===== src/rtl/branch_cond_unit.sv =====
// -----------------------------------------------------------------------------
// branch_cond_unit
//
// Purpose:
//   Consumer end of the ALU flag interface of the 16-bit core. Holds the
//   architectural SZCV flag register, accepts branch requests from decode,
//   resolves them taken/not-taken against forwarded or stored flags, and
//   returns the next PC to fetch over a valid/ready handshake.
//
// Configuration:
//   BRANCH_STATS_EN  - when defined, adds saturating taken/not-taken counters
//                      (stat_taken, stat_not_taken) and a synchronous clear
//                      input (stat_clr).
//
// Parameters:
//   PC_W   width of PC, branch target and next-PC values
//   CNT_W  width of statistics counters (BRANCH_STATS_EN only)
//
// Ports:
//   clk, rst        clock, asynchronous active-high reset
//   flag_we         ALU writes szcv_in into the flag register this cycle
//   szcv_in[3:0]    ALU flags {S,Z,C,V}
//   flags_pending   a flag-writing ALU op is in flight
//   br_valid/ready  branch request handshake from decode
//   br_cond[2:0]    condition code
//   br_target       taken target PC
//   pc_plus1        fall-through PC
//   res_valid/ready resolution handshake towards fetch
//   res_taken       branch taken
//   res_pc          next PC
//   flags_out[3:0]  current flag register {S,Z,C,V}
//   stat_*          statistics (BRANCH_STATS_EN only)
// -----------------------------------------------------------------------------
module branch_cond_unit #(
    parameter int PC_W  = 16,
    parameter int CNT_W = 16
) (
    input  logic            clk,
    input  logic            rst,
    input  logic            flag_we,
    input  logic [3:0]      szcv_in,
    input  logic            flags_pending,
    input  logic            br_valid,
    output logic            br_ready,
    input  logic [2:0]      br_cond,
    input  logic [PC_W-1:0] br_target,
    input  logic [PC_W-1:0] pc_plus1,
    output logic            res_valid,
    input  logic            res_ready,
    output logic            res_taken,
    output logic [PC_W-1:0] res_pc,
    output logic [3:0]      flags_out
`ifdef BRANCH_STATS_EN
    ,
    input  logic             stat_clr,
    output logic [CNT_W-1:0] stat_taken,
    output logic [CNT_W-1:0] stat_not_taken
`endif
);

    typedef enum logic [1:0] {
        S_IDLE = 2'd0,
        S_WAIT = 2'd1,
        S_RESP = 2'd2
    } state_t;

    // Condition codes
    localparam logic [2:0] C_BE  = 3'b000;
    localparam logic [2:0] C_BLT = 3'b001;
    localparam logic [2:0] C_BLE = 3'b010;
    localparam logic [2:0] C_BNE = 3'b011;
    localparam logic [2:0] C_B   = 3'b100;
    localparam logic [2:0] C_BC  = 3'b101;
    localparam logic [2:0] C_BNC = 3'b110;

    state_t          r_state;
    logic [3:0]      r_flags;
    logic [2:0]      r_cond;
    logic [PC_W-1:0] r_target;
    logic [PC_W-1:0] r_pc_plus1;
    logic            r_res_taken;
    logic [PC_W-1:0] r_res_pc;

    state_t          w_next_state;
    logic            w_capture;     // park request while flags are in flight
    logic            w_load_res;    // evaluate and register a resolution
    logic [2:0]      w_eval_cond;
    logic [PC_W-1:0] w_eval_target;
    logic [PC_W-1:0] w_eval_pc;
    logic [3:0]      w_flags;
    logic            w_taken;
    logic            w_accept;

    // f = {S,Z,C,V}
    function automatic logic cond_met(input logic [2:0] cond, input logic [3:0] f);
        logic s, z, c, v;
        {s, z, c, v} = f;
        case (cond)
            C_BE:    cond_met = z;
            C_BLT:   cond_met = s ^ v;
            C_BLE:   cond_met = z | (s ^ v);
            C_BNE:   cond_met = ~z;
            C_B:     cond_met = 1'b1;
            C_BC:    cond_met = c;
            C_BNC:   cond_met = ~c;
            default: cond_met = 1'b0;   // reserved: never taken
        endcase
    endfunction

    // A flag write in the evaluation cycle is forwarded ahead of the register.
    assign w_flags = flag_we ? szcv_in : r_flags;

    // Next-state and control decode.
    always_comb begin
        // NOTE: every signal driven here gets a default first so no path leaves
        // it unassigned, which would otherwise infer a latch.
        w_next_state  = r_state;
        w_capture     = 1'b0;
        w_load_res    = 1'b0;
        w_eval_cond   = br_cond;
        w_eval_target = br_target;
        w_eval_pc     = pc_plus1;
        br_ready      = 1'b0;

        case (r_state)
            S_IDLE: begin
                br_ready = 1'b1;
            end
            S_WAIT: begin
                // Resolve from the parked request once flags land, or once the
                // pending op turns out not to write them after all.
                if (flag_we || !flags_pending) begin
                    w_eval_cond   = r_cond;
                    w_eval_target = r_target;
                    w_eval_pc     = r_pc_plus1;
                    w_load_res    = 1'b1;
                    w_next_state  = S_RESP;
                end
            end
            S_RESP: begin
                // A consumed response frees the slot in the same cycle.
                br_ready = res_ready;
                if (res_ready) begin
                    w_next_state = S_IDLE;
                end
            end
            default: begin
                w_next_state = S_IDLE;
            end
        endcase

        // A new request is handled identically from IDLE or from a completing
        // RESP, giving one resolution per cycle back-to-back.
        if (w_accept) begin
            if (flags_pending && !flag_we) begin
                w_capture    = 1'b1;
                w_next_state = S_WAIT;
            end else begin
                w_load_res   = 1'b1;
                w_next_state = S_RESP;
            end
        end
    end

    assign w_accept = br_valid && br_ready;
    assign w_taken  = cond_met(w_eval_cond, w_flags);

    // State register.
    // NOTE: sequential state uses non-blocking assignments so every register
    // samples pre-edge values regardless of block ordering.
    always_ff @(posedge clk or posedge rst) begin
        if (rst) begin
            r_state <= S_IDLE;
        end else begin
            r_state <= w_next_state;
        end
    end

    // Flag register: written whenever the ALU says so, in any state.
    always_ff @(posedge clk or posedge rst) begin
        if (rst) begin
            r_flags <= 4'b0000;
        end else if (flag_we) begin
            r_flags <= szcv_in;
        end
    end

    // Parked request and registered resolution.
    always_ff @(posedge clk or posedge rst) begin
        if (rst) begin
            r_cond      <= 3'b000;
            r_target    <= '0;
            r_pc_plus1  <= '0;
            r_res_taken <= 1'b0;
            r_res_pc    <= '0;
        end else begin
            if (w_capture) begin
                r_cond     <= br_cond;
                r_target   <= br_target;
                r_pc_plus1 <= pc_plus1;
            end
            if (w_load_res) begin
                r_res_taken <= w_taken;
                r_res_pc    <= w_taken ? w_eval_target : w_eval_pc;
            end
        end
    end

    // Decoded straight from the state register so reset drops it immediately.
    assign res_valid = (r_state == S_RESP);
    assign res_taken = r_res_taken;
    assign res_pc    = r_res_pc;
    assign flags_out = r_flags;

`ifdef BRANCH_STATS_EN
    logic [CNT_W-1:0] r_stat_taken;
    logic [CNT_W-1:0] r_stat_not_taken;
    logic             w_res_hs;

    assign w_res_hs = res_valid && res_ready;

    // Saturating counters; clear wins over a same-cycle increment.
    always_ff @(posedge clk or posedge rst) begin
        if (rst) begin
            r_stat_taken     <= '0;
            r_stat_not_taken <= '0;
        end else if (stat_clr) begin
            r_stat_taken     <= '0;
            r_stat_not_taken <= '0;
        end else if (w_res_hs) begin
            if (r_res_taken) begin
                if (r_stat_taken != {CNT_W{1'b1}}) begin
                    r_stat_taken <= r_stat_taken + 1'b1;
                end
            end else begin
                if (r_stat_not_taken != {CNT_W{1'b1}}) begin
                    r_stat_not_taken <= r_stat_not_taken + 1'b1;
                end
            end
        end
    end

    assign stat_taken     = r_stat_taken;
    assign stat_not_taken = r_stat_not_taken;
`endif

endmodule


===== config.mk =====
export PLATFORM = ihp-sg13g2
export DESIGN_NAME = branch_cond_unit
export DESIGN_NICKNAME = d
export VERILOG_FILES = /design/src/rtl/branch_cond_unit.sv
export SDC_FILE = /design/constraint.sdc
export NUM_CORES = 1
export LEC_CHECK = 0
export BUFFER_PORTS_ARGS = -buffer_cell sg13g2_buf_2
export CAP_MARGIN = 20
export CORE_AREA = 18 18 106 143
export CTS_CLUSTER_SIZE = 7
export DETAILED_ROUTE_END_ITERATION = 12
export DIE_AREA = 0 0 124 161
export PLACE_DENSITY = 0.7
export REMOVE_ABC_BUFFERS = 1
export SLEW_MARGIN = 20
export SYNTH_ARGS = -nofsm -noshare
export SYNTH_HDL_FRONTEND = slang
export SYNTH_SLANG_ARGS = --single-unit

===== constraint.sdc =====
create_clock -name clk -period 3.1 [get_ports clk]
set_input_delay 0.155 -clock clk [delete_from_list [all_inputs] [get_ports clk]]
set_output_delay 0.155 -clock clk [all_outputs]
set_load 0.05 [all_outputs]

==> out/results.tsv, run 1 <==
metric	value	unit
status	finished, violations left	
violations	fanout limit	
start_util	49.3	%
die_h	161	microns
grt_pass1_vias	2408	
hpwlAfterDp	7440	microns
path_max_fanout	8	
required	3.29	ns
drtAntennaViolNets	0	
finalCritPeriodShare	53.1	%
finalNonFillerCells	375	
hp-class	in -> reg	
holdPathStages	2	
p_switching	0.500	mW
netlist_instances	261	
syn_area	5210	sq um
grt_overflow	0	
cts_setup_buffers	0	
ff2ff_path_depth	9	
internal_power	1.83	mW
synth_top_flop_cell	dfrbpq_1	
ys_seq_area_share	54.5	%
power	2.33	mW
cts_htree_levels	4	
cts_tree	done	
routedWlPerCell	25.6	microns
antenna_found_initial	0	
leakagePower	302	nW
nets	416	
p_comb_share	18.3	%
powerDensity	362	nW/um^2
drive_gt1_share	23.5	%
r2r_end	res_pc[0]	
timing.final.ws_setup	1.45	ns
startpoint_type	flop	
dieArea	20000	sq um
hold_end	r_pc_plus1[8]	
final_max_slew_viol_count	0	
wl_metal4	114	microns
synth.most_common_cell	dfrbpq_1	
p_clk_share	26.2	%
drv_cap	0	
critical_path_arrival	1.84	ns
yosys_warnings	1	
worst_slew_pin_slew	0.399	ns
n_tap_cell	0	
area_delta_synth_final	23.5	%
hold_viol	0	
dr.pass1.iters	4	
setup-tns-final	0	ns
io_pins	68	
relSlewSlack	84.1	%
post-route-min-period	1.65	ns
worstHoldStart	pc_plus1[8]	
routed_wl	9600	microns
synth_common_cells	dfrbpq_1, mux2_1, nand2b_1	
grtUsageTotal	6.89	%
drv_fanout	1	
setup_viol	0	
wl_metal3	3990	microns
clockRootBuffer	buf_4	
place_ws	1.39	ns
drt_iter0_markers	127	
netlist.area_leader.share	54.5	%
vias_per_cell	6.06	
wl_metal2	5500	microns
fmax	0.607	GHz
yosys-top-cells-area	dfrbpq_1, mux2_1, nand2b_1	
synthesis.area_per_instance	20.0	sq um
placed_cells	342	
dr_total_vias	2271	
antenna_cells	0	
dr.max_layer_used	Metal4	
post-route-drc-count	0	
fill_cells	544	
clk_latency	0.33	ns
cts.clk_slew.worst_paths	0.03	ns
grt_pass1_wl	15100	microns
place_congestion	0.511	
rsz0062_at_grt	false	
seqPwrFrac	55.6	%
synth_top_area_cell	dfrbpq_1	
io_buffers	67	
die_x	124	microns
rows	32	
r2r_start	r_state[0]	
critPathCaptureType	flop	
grt_max_degree	17	
cts.path.max_buffers	2	
finClkSkew	0.00331	ns
ys_types	26	
hold_ws	0.0305	ns
reg2reg_slack	1.45	ns
vdd_drop_max	2.80	mV
core_area	10600	sq um
ys_ff_latch	58	
p_sw_share	21.5	%
worstSetupPathType	reg -> reg	
cts_buffers	17	
clkSinkCount	58	
[flip-flops by register name (all words and copies together), names as in the netlist]
| register | flops |
|---|---|
| r_pc_plus1 | 16 |
| res_taken | 1 |
| r_state | 2 |
| r_target | 16 |
| r_cond | 3 |
| flags_out | 4 |
| res_pc | 16 |
[stage by stage]
step                area, sq um  util (%)
global route               6430      60.9
global placement           5850      55.3
CTS                        6290      59.5
floorplan                  5010         -
finish                     6430      60.9
detailed placement         5850      55.3
[worst max-delay path, stage by stage (launching register included)]
cell      delay (ns)
dfrbpq_1        0.21
inv_1           0.09
nor3_2          0.13
buf_1           0.18
buf_1           0.16
buf_1           0.16
buf_1           0.14
buf_1           0.18
o21ai_1         0.11
a221oi_1        0.14
[power by group through the flow]
stage	Combinational [mW]	Sequential [mW]	Clock, mW
final	0.425	1.29	0.609
after global routing	0.456	1.31	0.656
after CTS	0.423	1.29	0.621
after detailed placement	0.420	1.30	0
after global placement	0.416	1.30	0
after floorplan	0.202	1.39	0
[logic make-up (layout without fill, tap and decap cells)]
| kind of cell | Yosys count | in the layout | synth area share (%) |
|---|---|---|---|
| flip-flops | 58 | 58 | 54.5 |
| multiplexers | 42 | 42 | 14.7 |
| AND/OR/NAND/NOR | 77 | 77 | 13.4 |
| AO/OA/AOI/OAI | 57 | 57 | 12.3 |
| buffers and inverters | 25 | 139 | 4.60 |
| XOR/XNOR | 2 | 2 | 0.557 |
[final cells by class]
class / count / area, sq um / share of cell area, %
Clock inverter: 6 / 32.7 / 0.508
Timing Repair Buffer: 108 / 996 / 15.5
Multi-Input combinational cell: 178 / 2130 / 33.1
Clock buffer: 17 / 392 / 6.09
Inverter: 8 / 43.5 / 0.677
Sequential cell: 58 / 2840 / 44.2
[layer usage]
layer / global-route usage [%] / up-vias
Metal5: 0 / -
Metal2: 18.6 / 1038
Metal4: 0 / 0
Metal3: 10.1 / 30
Metal1: - / 1203
[worst max-delay path by stage]
| stage | startpoint | endpoint | slack, ns | depth (start not counted) |
|---|---|---|---|---|
| 6_report | r_state[0] | res_pc[0] | 1.45 | 9 |
| 3_3_place_gp | flag_we | r_target[0] | 1.41 | 7 |
| 3_5_place_dp | flag_we | res_pc[1] | 1.39 | 9 |
| 5_1_grt | r_state[0] | res_pc[0] | 1.27 | 9 |
| 4_1_cts | r_state[0] | res_pc[0] | 1.45 | 9 |
| 2_1_floorplan | r_state[1] | r_cond[1] | 0.04 | 3 |
[placed cells by master (no fill, tap or decap)]
cell type and count:
buf_2 67, dfrbpq_1 58, mux2_1 41, nand2b_1 39
o21ai_1 33, buf_1 31, a221oi_1 19, nor2_1 18
buf_8 16, inv_1 14, dlygate4sd3_1 10, nand2_1 4
and2_1 4, nor2b_1 3, nor4_1 3, a21o_1 3
xor2_1 2, nor3_2 1, nand3b_1 1, nand3_1 1
mux2_2 1, or4_1 1, nor4_2 1, a22oi_1 1
a21oi_2 1, and3_1 1, buf_4 1
[repair_timing]
item / CTS / global route
hold buffers: 1 / 9
endpoints found under the hold margin: 1 / 9
gates resized for setup: 0 / 0
No activity file was read; power rests on OpenSTA's default activity.
==> run 2, diff against run 1 <==
- CORE_AREA: 18 18 106 143 -> 18 18 107 144
- DIE_AREA: 0 0 124 161 -> 0 0 125 162
- PLACE_DENSITY: 0.7 -> 0.72
- clock period: 3.1 -> 1.4 ns (I/O delays scaled with it)
==> out/results.tsv, run 2 (synthesis gave the netlist of run 1 again) <==
metric	value	unit	change
status	finished, violations left		
violations	fanout limit		
cts.clk_slew.worst_paths	0.03	ns	about the same
grt_pass1_vias	2552		+6.0%
critical_path_arrival	1.49	ns	-0.35 ns
cts_tree	done		
leakagePower	305	nW	+1.0%
grt_overflow	0		unchanged
grt_max_degree	17		unchanged
vias_per_cell	5.81		-4.1%
fmax	0.761	GHz	+25%
wl_metal4	292	microns	+160%
powerDensity	735	nW/um^2	+100%
holdPathStages	4		+2
dr_total_vias	2433		+7.1%
drv_cap	0		unchanged
fin_area	7150	sq um	+11%
routed_wl	10800	microns	+13%
post-route-min-period	1.31	ns	-0.333 ns
clk_latency	0.33	ns	about the same
final_cell_mix	buf_2, dfrbpq_1, mux2_1, dlygate4sd3_1, nand2b_1		
io_pins	68		unchanged
finalNonFillerCells	419		+12%
multi_input_area	2160	sq um	+1.6%
core_area	11000	sq um	+4.3%
fin_util	64.9	%	+4.1 points
dr.max_layer_used	Metal5		
grtUsageTotal	7.65	%	+0.76 points
io_buffers	67		unchanged
final_max_slew_viol_count	0		unchanged
die_x	125	microns	+0.81%
drtAntennaViolNets	0		unchanged
clkSinkCount	58		unchanged
routedWlPerCell	25.9	microns	+1.1%
critPathCaptureType	flop		
finalCritPeriodShare	93.9	%	+41 points
wl_metal3	4070	microns	+2.0%
finClkSkew	0.00501	ns	+0.00170 ns
relSlewSlack	90.1	%	+6.0 points
hold_viol	0		unchanged
ff2ff_path_depth	7		-2
hp-class	in -> reg		
setup_viol	0		unchanged
post_dp_cell_area	5930	sq um	+1.4%
cts_htree_levels	4		unchanged
final_common_cell	buf_2		
grt_pass1_wl	17000	microns	+12%
die_h	162	microns	+0.62%
n_tap_cell	0		unchanged
drt_iter0_markers	128		+0.79%
path_max_fanout	5		-3
fill_cells	518		-4.8%
antenna_found_initial	0		unchanged
worst_slew_pin_slew	0.249	ns	-0.150 ns
clockRootBuffer	buf_4		
placed_cells	348		+1.8%
cts.path.max_buffers	2		unchanged
cts_buffers	17		unchanged
place_congestion	0.552		+8.0%
post-route-drc-count	0		unchanged
vdd_drop_max	5.22	mV	+86%
drive_gt1_share	27.2	%	+3.7 points
hpwlAfterDp	7990	microns	+7.5%
seqCellArea	2850	sq um	+0.38%
nets	460		+11%
start_util	47.3	%	-2.0 points
area_delta_synth_final	37.3	%	
dr.pass1.iters	4		unchanged
rsz0062_at_grt	true		
wl_metal2	6480	microns	+18%
rows	33		+3.1%
required	1.57	ns	-1.72 ns
drv_fanout	1		unchanged
startpoint_type	flop		
antenna_cells	0		unchanged
worstSetupPathType	reg -> reg		
dieArea	20300	sq um	+1.4%
run 2: per-stage QoR:
step,worst slack [ns],hold slack (ns),TNS (ns),power (mW)
finish,0.0857,0.0261,0,5.26
floorplan,-1.66,0.166,-74.35,3.53
global route,-0.0106,0.00965,-0.0106,5.47
detailed placement,-0.0165,0.266,-0.0893,3.83
CTS,0.0212,0.00795,0,5.26
global placement,0.0218,0.256,0,3.81
run 2: repair_timing:
item,in CTS,in global routing
hold buffers,40,0
resized for setup,0,23
endpoints found under the setup margin,6,17
hold endpoints to repair,55,0
setup buffers,1,8
pin swaps,1,10
run 2: worst paths after layout:
check / end / slack, ns / start
max: res_pc[8] / 0.09 / flags_out[2]
min: r_state[0] / 0.03 / res_ready
max reg2reg: res_pc[8] / 0.09 / flags_out[2]
min reg2reg: r_target[10] / 0.32 / r_target[10]
max in group asynchronous: res_pc[4] / 0.91 / rst
min in group asynchronous: flags_out[2] / 0.09 / rst
run 2: final cells by class:
class / instances / share of cell area (%)
flip-flops and latches: 58 / 39.9
multi-input cells: 178 / 30.2
repair buffers: 152 / 23.3
clock buffers: 17 / 5.48
inverters: 8 / 0.685
clock inverters: 6 / 0.457
run 2: per-layer routing:
layer / up-vias / track usage [%]
Metal4: 2 / 0
Metal1: 1289 / -
Metal5: - / 0
Metal3: 48 / 10.3
Metal2: 1094 / 21.8
run 2: power breakdown:
group          switching, mW  internal, mW
logic                  0.523         0.510
clock network          0.474         0.872
registers              0.143          2.74
total                   1.14          4.12
run 2: worst max-delay path, stage by stage, from the launching register on:
cell	delay [ns]
dfrbpq_1	0.18
mux2_2	0.18
nor2_1	0.10
nor4_2	0.05
a221oi_1	0.22
a21oi_2	0.15
buf_8	0.11
a221oi_1	0.17
==> run 3, diff against run 2 <==
- CTS_BUF_LIST: not set -> sg13g2_buf_16
- HOLD_SLACK_MARGIN: not set -> 0.15
==> out/results.tsv, run 3 (synthesis gave the netlist of run 1 again) <==
metric	value	unit	change
status	finished, violations left		
violations	fanout limit		
dr.max_layer_used	Metal4		
relSlewSlack	90.6	%	+0.50 points
wl_metal4	315	microns	+7.9%
clkSinkCount	58		unchanged
dr_total_vias	2419		-0.58%
hold_viol	0		unchanged
drtAntennaViolNets	0		unchanged
hpwlAfterDp	7990	microns	unchanged
wl_metal3	4050	microns	-0.56%
slowest_delay	0.36	ns	+0.14 ns
drive_gt1_share	26.4	%	-0.83 points
wl_metal2	6470	microns	-0.17%
hold_ws	0.176	ns	+0.150 ns
crit_path_cell_trace	dlygate4sd3_1, buf_2, mux2_1, mux2_1, nand3_1, and2_1, and3_1, buf_2, a221oi_1		
finalCritPeriodShare	93.4	%	-0.52 points
startpoint_type	primary input		
grt_max_degree	17		unchanged
antenna_cells	0		unchanged
path_max_fanout	5		unchanged
critPathCaptureType	flop		
dieArea	20300	sq um	unchanged
io_pins	68		unchanged
hp-class	in -> reg		
worstSetupPathType	in -> reg		
post-route-drc-count	0		unchanged
drv_cap	0		unchanged
place_ws	-0.0165	ns	unchanged
grt_pass1_wl	17200	microns	+0.98%
nets	458		-0.43%
grtUsageTotal	7.69	%	+0.040 points
die_x	125	microns	unchanged
finalNonFillerCells	417		-0.48%
drv_fanout	1		unchanged
cts_buffers	17		unchanged
routedWlPerCell	26.0	microns	+0.34%
post-route-min-period	1.31	ns	-0.00728 ns
reg2reg_slack	0.10	ns	about the same
cts.path.max_buffers	2		unchanged
finClkSkew	0.00454	ns	-0.000471 ns
fill_cells	486		-6.2%
start_util	47.3	%	unchanged
io_buffers	67		unchanged
leakagePower	294	nW	-3.5%
clockRootBuffer	buf_16		
grt_pass1_vias	2624		+2.8%
placed_cells	348		unchanged
place_congestion	0.552		unchanged
core_area	11000	sq um	unchanged
cts_htree_levels	4		unchanged
required	1.45	ns	-0.12 ns
rsz0062_at_grt	false		
area_delta_synth_final	44.3	%	
fmax	0.765	GHz	+0.56%
cts_tree	done		
rows	33		unchanged
vdd_drop_max	6.80	mV	+30%
die_h	162	microns	unchanged
cts.clk_slew.worst_paths	0.02	ns	about the same
critical_path_arrival	1.36	ns	-0.13 ns
dr.pass1.iters	4		unchanged
worst_slew_pin_slew	0.236	ns	-0.0125 ns
final_common_cell	buf_2		
final_cell_mix	buf_2, dfrbpq_1, dlygate4sd3_1		
setup_viol	0		unchanged
n_tap_cell	0		unchanged
drt_iter0_markers	110		-14%
grt_overflow	0		unchanged
powerDensity	837	nW/um^2	+14%
slowest_stage	dlygate4sd3_1		
final_max_slew_viol_count	0		unchanged
clk_latency	0.21	ns	-0.12 ns
vias_per_cell	5.80		about the same
timing.final.ws_setup	0.0930	ns	+0.00728 ns
routed_wl	10800	microns	-0.14%
fin_util	68.2	%	+3.3 points
antenna_found_initial	0		unchanged
==> run 3: area by class of cell <==
class	count	area [sq um]	share of cell area (%)
sequential	58	2850	37.9
multi-input combinational	178	2140	28.4
timing repair buffer	150	1680	22.3
clock buffer	17	771	10.3
inverter	8	45.4	0.604
clock inverter	6	32.7	0.435
==> run 3: critical path, delay by kind of cell <==
kind / cells / cell delay, ns
multiplexers: 2 / 0.30
buffers and inverters: 3 / 0.54
AND/OR/NAND/NOR: 3 / 0.28
AO/OA/AOI/OAI: 1 / 0.16
==> run 3: worst paths after layout <==
path	depth (start not counted)	start	to
worst max-delay path	9	szcv_in[1]	res_pc[8]
worst min-delay path	3	br_valid	r_state[1]
worst max register to register	7	r_state[0]	res_pc[8]
worst min register to register	1	r_pc_plus1[1]	r_pc_plus1[1]
max in group asynchronous	4	rst	res_pc[3]
min in group asynchronous	2	rst	r_cond[0]
==> run 3: repair_timing <==
item,4_1_cts,5_1_grt
gates cloned,0,0
endpoints found under the hold margin,56,0
setup buffers,1,2
gates resized for setup,0,17
pin swaps,1,7
endpoints found under the setup margin,5,17
hold buffers,43,0
==> run 3: where the power goes <==
group	switching, mW	internal (mW)
Clock	0.606	1.76
Combinational	0.522	0.516
Sequential	0.144	2.74
Total	1.27	5.02
==> run 3: layer usage <==
layer	vias up	GRT usage (%)
Metal4	0	0.444
Metal2	1077	21.7
Metal5	-	0
Metal3	56	10.2
Metal1	1286	-
==> run 3: through the flow <==
step | total power, mW | setup TNS, ns | area (sq um)
after global routing | 6.50 | 0 | 7520
after CTS | 6.31 | 0 | 7450
final | 6.29 | 0 | 7520
after detailed placement | 3.83 | -0.0893 | 5930
after floorplan | 3.53 | -74.35 | 5010
after global placement | 3.81 | 0 | 5930
